`src/rtl/port_tx_arbiter.sv`:
```
// rtl/port_tx_arbiter.sv - round-robin frame arbiter sharing one serial Port transmitter
// Optional stall timeout release: define PTA_TIMEOUT_EN.
module port_tx_arbiter #(
  parameter int N_REQ    = 4,
  parameter int DATA_LEN = 8,
  parameter int TIMEOUT  = 255
) (
  input  logic                      clk,
  input  logic                      reset,
  input  logic [N_REQ-1:0]          req_valid,
  input  logic [N_REQ*DATA_LEN-1:0] req_data,
  input  logic [N_REQ-1:0]          req_last,
  output logic [N_REQ-1:0]          req_ready,
  input  logic                      port_tr_free,
  output logic                      port_tr_start,
  output logic [DATA_LEN-1:0]       port_din,
  output logic [N_REQ-1:0]          grant,
  output logic                      busy,
  output logic                      frame_done,
  output logic                      abort
);
  localparam int PW = (N_REQ > 1) ? $clog2(N_REQ) : 1;

  typedef enum logic {IDLE, SEND} state_t;
  state_t state;

  logic [PW-1:0]       rr_ptr;
  logic [PW-1:0]       gidx;
  logic [PW-1:0]       pick_idx;
  logic [PW-1:0]       cand;
  logic [PW-1:0]       next_ptr;
  logic                pick_found;
  logic                accept;
  logic                cur_last;
  logic [DATA_LEN-1:0] cur_data;

  // Descending scan so the candidate closest to rr_ptr is the one left standing.
  always_comb begin
    pick_found = 1'b0;
    pick_idx   = rr_ptr;
    cand       = '0;
    for (int k = N_REQ - 1; k >= 0; k--) begin
      cand = PW'((int'(rr_ptr) + k) % N_REQ);
      if (req_valid[cand]) begin
        pick_found = 1'b1;
        pick_idx   = cand;
      end
    end
  end

  assign next_ptr  = (gidx == PW'(N_REQ - 1)) ? '0 : gidx + 1'b1;
  assign cur_data  = req_data[int'(gidx)*DATA_LEN +: DATA_LEN];
  assign cur_last  = req_last[gidx];
  // Blocking on port_tr_start keeps two starts from landing on consecutive cycles.
  assign req_ready = (state == SEND && !reset && port_tr_free && !port_tr_start) ? grant : '0;
  assign accept    = |(req_valid & req_ready);

`ifdef PTA_TIMEOUT_EN
  localparam int SW = ($clog2(TIMEOUT + 1) > 8) ? $clog2(TIMEOUT + 1) : 8;
  logic [SW-1:0] stall_cnt;
`else
  logic unused_timeout;
  assign unused_timeout = (TIMEOUT == 0);
  assign abort = 1'b0;
`endif

  always_ff @(posedge clk) begin
    if (reset) begin
      state         <= IDLE;
      grant         <= '0;
      busy          <= 1'b0;
      port_tr_start <= 1'b0;
      port_din      <= '0;
      frame_done    <= 1'b0;
      rr_ptr        <= '0;
      gidx          <= '0;
`ifdef PTA_TIMEOUT_EN
      abort         <= 1'b0;
      stall_cnt     <= '0;
`endif
    end else begin
      port_tr_start <= 1'b0;
      frame_done    <= 1'b0;
`ifdef PTA_TIMEOUT_EN
      abort         <= 1'b0;
`endif
      case (state)
        IDLE: begin
          if (pick_found) begin
            grant <= N_REQ'(1) << pick_idx;
            gidx  <= pick_idx;
            busy  <= 1'b1;
            state <= SEND;
`ifdef PTA_TIMEOUT_EN
            stall_cnt <= '0;
`endif
          end
        end
        SEND: begin
          if (accept) begin
            port_tr_start <= 1'b1;
            port_din      <= cur_data;
`ifdef PTA_TIMEOUT_EN
            stall_cnt     <= '0;
`endif
            if (cur_last) begin
              frame_done <= 1'b1;
              grant      <= '0;
              busy       <= 1'b0;
              rr_ptr     <= next_ptr;
              state      <= IDLE;
            end
          end
`ifdef PTA_TIMEOUT_EN
          else if (!req_valid[gidx]) begin
            if (stall_cnt == SW'(TIMEOUT - 1)) begin
              abort  <= 1'b1;
              grant  <= '0;
              busy   <= 1'b0;
              rr_ptr <= next_ptr;
              state  <= IDLE;
            end else begin
              stall_cnt <= stall_cnt + 1'b1;
            end
          end
`endif
        end
        default: state <= IDLE;
      endcase
    end
  end
endmodule

```
`config.mk`:
```
export PLATFORM = asap7
export DESIGN_NAME = port_tx_arbiter
export DESIGN_NICKNAME = d
export VERILOG_FILES = /design/src/rtl/port_tx_arbiter.sv
export SDC_FILE = /design/constraint.sdc
export NUM_CORES = 1
export LEC_CHECK = 0
export BUFFER_PORTS_ARGS = -buffer_cell BUFx2_ASAP7_75t_R
export CAP_MARGIN = 0
export CORE_MARGIN = 1.5
export CORE_UTILIZATION = 40
export CORNER = BC
export DETAILED_ROUTE_END_ITERATION = 12
export MAX_ROUTING_LAYER = M5
export PLACE_DENSITY = 0.71
export REMOVE_ABC_BUFFERS = 1
export SLEW_MARGIN = 20
export SYNTH_ARGS = -nofsm -noshare
export SYNTH_HDL_FRONTEND = slang
export SYNTH_SLANG_ARGS = --single-unit
```
`constraint.sdc`:
```
# times in ps, capacitances in fF
create_clock -name clk -period 196 [get_ports clk]
set_clock_uncertainty 5 [all_clocks]
set_input_delay 19.6 -clock clk [delete_from_list [all_inputs] [get_ports clk]]
set_output_delay 19.6 -clock clk [all_outputs]
set_load 2 [all_outputs]
```
==> summary.log, run 1 <==
INFO  worst_setup_path cp-start-kind=flip-flop
INFO  synth          synth_area_per_cell=0.108µm²
INFO  worst_setup_path crit_cells=7
INFO  die            core_region_area=47.7µm²
INFO  synth          yosys_warns=1
INFO  sta            post_route_setup_slack=11.0ps
INFO  synth          synth_largest_type_area_fraction=29.0%
INFO  synth          synth_cells=186
INFO  worst_setup_path worstSetupEndpointType=flip-flop
INFO  final_layout   diodes=0
INFO  final_layout   final_nets=294
INFO  die            dieArea=102µm²
INFO  drt            finalWirelength=457µm
INFO  sta            slew-limit-headroom=84.3%
INFO  placed_design  dp_slack=10.6ps
INFO  sta            worst_slew_pin_tran=50.2ps
INFO  synth          ys.flop_type=DFFHQNx1_ASAP7_75t_R
INFO  die            start_util=42.1%
INFO  placed_design  numPortBuffers=61
INFO  flow_run       max_cap_violations=0
INFO  clock_network  clkSlewWorstSetupHoldPaths=24ps
INFO  clock_network  post-cts-setup-buffers=0
INFO  clock_network  cts_made_buffers=3
INFO  drt            m4_length=38µm
INFO  synth          synth_top_area_cell=DFFHQNx1_ASAP7_75t_R
INFO  grt            remaining_global_route_overflow=0
INFO  worst_hold_path worstHoldPathType=input pin to flip-flop
INFO  drt            drc=0
INFO  clock_network  tritoncts=done
INFO  power_and_ir_drop p_leak=16.3nW
INFO  synth          syn_std_cell_area=20.1µm²
INFO  grt            grt_start_max_net_pins=24
INFO  status         status=finished clean
INFO  synth          synth_seq_cells=20
INFO  sta            final-hold-violation-count=0
INFO  worst_setup_path critical_path.reg2reg.startpoint=state
INFO  worst_setup_path worst_reg2reg_path_depth=7
INFO  synth          asyncSetResetFlopFracSynth=0%
INFO  worst_setup_path critical_path.top_delay_family=simple AND/OR/NAND/NOR gates
INFO  drt            m3WireLength=174µm
INFO  drt            via_per_inst=5.79
INFO  drt            vias=1732
INFO  drt            detail-route-antenna-nets=0
INFO  worst_setup_path worstPathBufferInverterCount=2
INFO  die            io_pins=63
INFO  worst_setup_path reg_to_reg_critical_path_endpoint=port_din[4]
INFO  worst_setup_path cp_slowest_stage_delay=42ps
INFO  sta            finalSetupViolCount=0
INFO  worst_setup_path arrival=206ps
INFO  final_layout   areaGrowthSynthToFinish=29.6%
INFO  die            fp.dieH=10.1µm
INFO  worst_setup_path reg2reg_slack=11ps
INFO  final_layout   drive_gt1_share=51.0%
INFO  sta            fin_crit_sh=94.4%
INFO  sta            whs=10.4ps
INFO  clock_network  cts-root-to-sink-buffers=2
INFO  grt            number_of_global_route_vias_before_repair=1628
INFO  die            rows=25
INFO  grt            grt.total_usage=7.08%
INFO  worst_setup_path path_cells=INVx1 -> AND4x2 -> OAI21x1 -> BUFx3 -> OR3x1 -> OA21x2 -> NOR2x1
INFO  sta            clock.fmax=5.40GHz
INFO  clock_network  h-tree-depth=1
INFO  clock_network  cts_hold_repair.buffers=0
INFO  drt            detailedRoute.firstPassIterationCount=3
INFO  drt            routedLengthm2=197µm
INFO  synth          synth_cell_types=26
INFO  worst_setup_path timing.critical_path.from=state
INFO  worst_setup_path path_class=flip-flop to flip-flop
INFO  power_and_ir_drop fin_total_pwr=0.000327W
INFO  sta            rsz0062_at_grt=false
INFO  placed_design  detailed_placement_wirelength_estimate=387µm
INFO  clock_network  worstSkewPairLatency=33ps
INFO  drt            routed_wire_per_std_cell=1.53µm
INFO  worst_setup_path critical_path_peak_fanout=9
INFO  placed_design  gp_congestion=0.534
INFO  synth          netlist_top_cells_area=DFFHQNx1_ASAP7_75t_R 29%, OA211x2_ASAP7_75t_R 14%, INVx1_ASAP7_75t_R 8.9%, NAND2x1_ASAP7_75t_R 8.7%, OA21x2_ASAP7_75t_R 6.6%
INFO  drt            drtIter0Drc=35
INFO  synth          post-synth-top-count-cell=INVx1_ASAP7_75t_R
INFO  synth          synth-seq-area-share=29.0%
INFO  sta            drv_slew=0
INFO  clock_network  cts-resized-gates=0
INFO  clock_network  cts_root_buffer=BUFx2_ASAP7_75t_R
INFO  worst_setup_path cpMaxStageDelayCell=DFFHQNx1_ASAP7_75t_R
INFO  clock_network  cts.sink_count=20
INFO  worst_hold_path hold_path_depth=3
INFO  sta            layout_min_cycle_time=185ps
INFO  power_and_ir_drop power_density=12500mW/mm²
INFO  power_and_ir_drop irDropWorstVdd=2.86mV
INFO  worst_setup_path crit_required=217ps
INFO  die            chipWidth=10.1µm
INFO  worst_setup_path critical_path.endpoint=port_din[4]
INFO  grt            grt_pass1_wl=716µm
INFO  synth          synth.cells.most_frequent=41 x INVx1_ASAP7_75t_R, 24 x OA211x2_ASAP7_75t_R, 20 x DFFHQNx1_ASAP7_75t_R, 20 x NAND2x1_ASAP7_75t_R, 13 x OA21x2_ASAP7_75t_R
layer usage:
metal	part of all wire, %	up-vias	track usage, %
M7	0	-	-
M4	8.3	41	1.73
M6	0	0	-
M5	10	0	3.54
M3	38	109	8.51
M1	-	736	-
M2	43	846	13.2
power breakdown:
part	switching, W	total (W)	internal (W)
sequential	0.00000271	0.000160	0.000158
clock	0.0000447	0.0000657	0.0000210
combinational	0.0000464	0.000101	0.0000545
logic make-up (layout without fill, tap and decap cells):
| family | count (synthesis) | count (layout) | share of synthesized area, % |
|---|---|---|---|
| AND/OR/NAND/NOR | 58 | 58 | 25.8 |
| other | 1 | 1 | 0.217 |
| flip-flops | 20 | 20 | 29.0 |
| buffers and inverters | 53 | 116 | 14.3 |
| AO/OA/AOI/OAI | 53 | 53 | 29.9 |
| XOR/XNOR | 1 | 1 | 0.797 |
layout by cell type, fill, tap and decap left out, types with 4 or more instances in the layout:
master and n:
BUFx2_ASAP7_75t_R 64, INVx1_ASAP7_75t_R 41, OA211x2_ASAP7_75t_R 24, NAND2x1_ASAP7_75t_R 20
DFFHQNx1_ASAP7_75t_R 20, OA21x2_ASAP7_75t_R 13, OR3x1_ASAP7_75t_R 11, AND2x2_ASAP7_75t_R 10
NOR2x1_ASAP7_75t_R 9, BUFx3_ASAP7_75t_R 9, AO21x1_ASAP7_75t_R 5, AND4x1_ASAP7_75t_R 4
flip-flops by register name (all words and copies together), names as in the netlist:
signal and cells:
grant 4, state 1, port_tr_start 1, gidx 2
rr_ptr 2, busy 1, frame_done 1, port_din 8
worst min path at each step:
stage	start	end
after floorplan	reset	port_din[0]
after global placement	port_din[1]	port_din[1]
after detailed placement	port_din[5]	port_din[5]
after CTS	reset	port_din[2]
after global routing	reset	port_din[1]
final	reset	port_din[1]
through the flow:
step | cells | setup TNS [ps] | utilization, % | area (µm²)
global route | 299 | 0 | 54.6 | 26.1
finish | 299 | 0 | 54.6 | 26.1
CTS | 299 | 0 | 54.6 | 26.1
global placement | 296 | 0 | 54.1 | 25.9
detailed placement | 296 | 0 | 54.1 | 25.9
floorplan | 176 | -568 | - | 19.2
worst register-to-register path: cells and delay by family, from the launching register on:
family                 cells  stage delay (ps)
and+or+nand+nor            3               64
buffers and inverters      2               35
AOI/OAI and AO/OA          2               32
DFF                        1               42
layout make-up:
class	instances	area (µm²)
Clock buffer	3	0.219
Fill cell	281	21.7
Inverter	43	1.92
Multi-Input combinational cell	112	11.4
Sequential cell	20	5.83
Tap cell	50	1.46
Tie cell	1	0.0437
Timing Repair Buffer	70	5.23
(Power assumes the default switching activity.)
==> run 2: changes to the inputs <==
Settings changed: REMOVE_ABC_BUFFERS 1 to unset.
==> run 2 against run 1 <==
Against the previous run:
- combinational power about the same
- core utilization up 0.24 points
- flip-flop and latch count unchanged
- sequential share of layout area down 0.10 points
- count of clock-buffer cells in the layout up 1
- largest cell class unchanged
==> summary.log, run 2 (synthesis results as in run 1) <==
INFO  final_layout   max_flop_register=port_din [unchanged]
INFO  placed_design  numPortBuffers=61 [unchanged]
INFO  final_layout   diodes=0 [unchanged]
INFO  placed_design  gp_congestion=0.534 [about the same]
INFO  sta            fin_crit_sh=94.7% [was 94.4%]
INFO  drt            m3WireLength=182µm [was 174 µm]
INFO  clock_network  clkSlewWorstSetupHoldPaths=26ps [was 24 ps]
INFO  power_and_ir_drop power_density=13100mW/mm² [was 12500 mW/mm²]
INFO  placed_design  placed_cell_area=25.9µm² [unchanged]
INFO  worst_setup_path worstSetupEndpointType=flip-flop [unchanged]
INFO  worst_setup_path critical_path_peak_fanout=9 [unchanged]
INFO  clock_network  cts-resized-gates=0 [unchanged]
INFO  drt            vias=1673 [was 1732]
INFO  die            dieArea=102µm² [unchanged]
INFO  grt            remaining_global_route_overflow=0 [unchanged]
INFO  power_and_ir_drop fin_total_pwr=0.000343W [was 0.000327 W]
INFO  power_and_ir_drop irDropWorstVdd=3.64mV [was 2.86 mV]
INFO  drt            detail-route-antenna-nets=0 [unchanged]
INFO  worst_setup_path path_class=flip-flop to flip-flop [unchanged]
INFO  sta            final-hold-violation-count=0 [unchanged]
INFO  worst_setup_path path_cells=INVx1 -> AND4x2 -> OAI21x1 -> BUFx3 -> OR3x1 -> OA21x2 -> NOR2x1 [unchanged]
INFO  final_layout   mostFrequentLayoutCell=BUFx2_ASAP7_75t_R [unchanged]
INFO  power_and_ir_drop p_leak=16.4nW [was 16.3 nW]
INFO  final_layout   multi_input_comb_area=11.4µm² [unchanged]
INFO  power_and_ir_drop internal_power=0.000245W [was 0.000233 W]
INFO  sta            slew-limit-headroom=85.1% [was 84.3%]
INFO  drt            top_layer=M5 [unchanged]
INFO  final_layout   areaGrowthSynthToFinish=30.1% [was 29.6%]
INFO  sta            whs=8.86ps [was 10.4 ps]
INFO  sta            drv_slew=0 [unchanged]
INFO  drt            finalWirelength=454µm [was 457 µm]
INFO  clock_network  cts_made_buffers=3 [unchanged]
INFO  die            chipWidth=10.1µm [unchanged]
INFO  grt            grt_pass1_wl=728µm [was 716 µm]
INFO  status         status=finished clean [unchanged]
INFO  worst_setup_path cp-start-kind=flip-flop [unchanged]
INFO  power_and_ir_drop combinationalPowerShare=29.5% [was 30.9%]
INFO  final_layout   final_nets=294 [unchanged]
INFO  final_layout   postLayoutCellArea=26.2µm² [was 26.1 µm²]
INFO  final_layout   drive_gt1_share=51.2% [was 51.0%]
INFO  power_and_ir_drop swShare=28.5% [was 28.7%]
INFO  drt            via_per_inst=5.58 [was 5.79]
INFO  grt            grt.total_usage=7.27% [was 7.08%]
INFO  sta            layout_min_cycle_time=186ps [was 185 ps]
INFO  sta            worst_slew_pin_tran=47.6ps [was 50.2 ps]
INFO  die            fp.dieH=10.1µm [unchanged]
INFO  clock_network  tritoncts=done [unchanged]
INFO  final_layout   ff_latch_area=5.83µm² [unchanged]
INFO  worst_setup_path arrival=208ps [was 206 ps]
INFO  drt            drc=0 [unchanged]
INFO  worst_setup_path cpMaxStageDelayCell=DFFHQNx1_ASAP7_75t_R [unchanged]
INFO  final_layout   largest_reg_flops=8 [unchanged]
INFO  power_and_ir_drop clkPwrFrac=23.8% [was 20.1%]
INFO  worst_setup_path cp_slowest_stage_delay=42ps [about the same]
INFO  sta            clock.fmax=5.39GHz [was 5.40 GHz]
INFO  worst_setup_path crit_required=218ps [was 217 ps]
INFO  power_and_ir_drop seq_power_share=46.7% [was 49.1%]
INFO  sta            rsz0062_at_grt=false [unchanged]
INFO  sta            setup_total_negative_slack=0ps [unchanged]
INFO  clock_network  post-cts-setup-buffers=0 [unchanged]
INFO  flow_run       max_cap_violations=0 [unchanged]
INFO  die            io_pins=63 [unchanged]
INFO  worst_setup_path worstPathBufferInverterCount=2 [unchanged]
INFO  grt            number_of_global_route_vias_before_repair=1699 [was 1628]
INFO  grt            grt_start_max_net_pins=23 [was 24]
INFO  worst_setup_path critical_path.top_delay_family=simple AND/OR/NAND/NOR gates [unchanged]
INFO  power_and_ir_drop p_switching=0.0000980W [was 0.0000939 W]
INFO  clock_network  h-tree-depth=1 [unchanged]
INFO  clock_network  cts_hold_repair.buffers=0 [unchanged]
INFO  final_layout   nFillCells=303 [was 281]
INFO  final_layout   most-common-layout-cells=64 x BUFx2_ASAP7_75t_R, 41 x INVx1_ASAP7_75t_R, 24 x OA211x2_ASAP7_75t_R [unchanged]
INFO  clock_network  cts.sink_count=20 [unchanged]
INFO  die            start_util=42.1% [unchanged]
INFO  drt            routedLengthm2=193µm [was 197 µm]
INFO  placed_design  detailed_placement_wirelength_estimate=388µm [was 387 µm]
INFO  synth          syn-num-nets=229
INFO  drt            drtIter0Drc=32 [was 35]
INFO  final_layout   reg.largest.list=port_din x8, grant x4 [unchanged]
INFO  die            rows=25 [unchanged]
INFO  drt            detailedRoute.firstPassIterationCount=3 [unchanged]
INFO  drt            routed_wire_per_std_cell=1.51µm [was 1.53 µm]
INFO  clock_network  worstSkewPairLatency=34ps [was 33 ps]
INFO  die            core_region_area=47.7µm² [unchanged]
INFO  clock_network  cts_root_buffer=BUFx2_ASAP7_75t_R [unchanged]
INFO  drt            m4_length=29µm [was 38 µm]
INFO  worst_hold_path worstHoldPathType=input pin to flip-flop [unchanged]
INFO  sta            finalSetupViolCount=0 [unchanged]
INFO  clock_network  cts-root-to-sink-buffers=2 [unchanged]
[run 2: cell types whose count changed in the layout (fill, tap and decap cells not counted)]
cell and change:
BUFx4f_ASAP7_75t_R +1
[run 2: metal layers]
layer | global-route usage, % | vias up
M6 | - | 0
M7 | - | -
M4 | 1.45 | 39
M2 | 12.6 | 798
M3 | 9.47 | 99
M1 | - | 737
M5 | 4.17 | 0
[run 2: worst reg2reg max path: cells and delay by family, from the launching register on]
family	cells	stage delay [ps]
and+or+nand+nor	3	63
AOI/OAI and AO/OA	2	33
DFF	1	42
buffers and inverters	2	36
[run 2: layout make-up]
type / instances / area share [%]
flip-flops and latches: 20 / 22.3
multi-input cells: 112 / 43.4
repair buffers: 70 / 20.0
well taps: 50 / 5.57
clock buffers: 4 / 1.28
tie cells: 1 / 0.167
inverters: 43 / 7.35
[run 2: per-stage QoR]
| stage | instances | utilization, % | worst slack [ps] |
|---|---|---|---|
| floorplan | 186 | - | 0.452 |
| global placement | 296 | 54.1 | 13.5 |
| detailed placement | 296 | 54.1 | 11.2 |
| finish | 300 | 54.8 | 10.4 |
| CTS | 300 | 54.8 | 12.1 |
| global route | 300 | 54.8 | 4.63 |
[run 2: worst paths after layout]
path                                  start          end  slack (ps)  depth (start not counted)
worst max-delay path                  state  port_din[4]          10                          7
worst min-delay path                  reset  port_din[7]           9                          3
worst max register to register        state  port_din[4]          10                          7
worst min register to register  port_din[4]  port_din[4]          44                          2
[run 2: power groups by stage]
stage / Combinational (W) / Sequential, W / Clock (W)
finish: 0.000101 / 0.000160 / 0.0000816
global route: 0.000106 / 0.000161 / 0.0000861
CTS: 0.000101 / 0.000160 / 0.0000819
detailed placement: 0.000101 / 0.000167 / 0
global placement: 0.000102 / 0.000167 / 0
floorplan: 0.0000725 / 0.000166 / 0
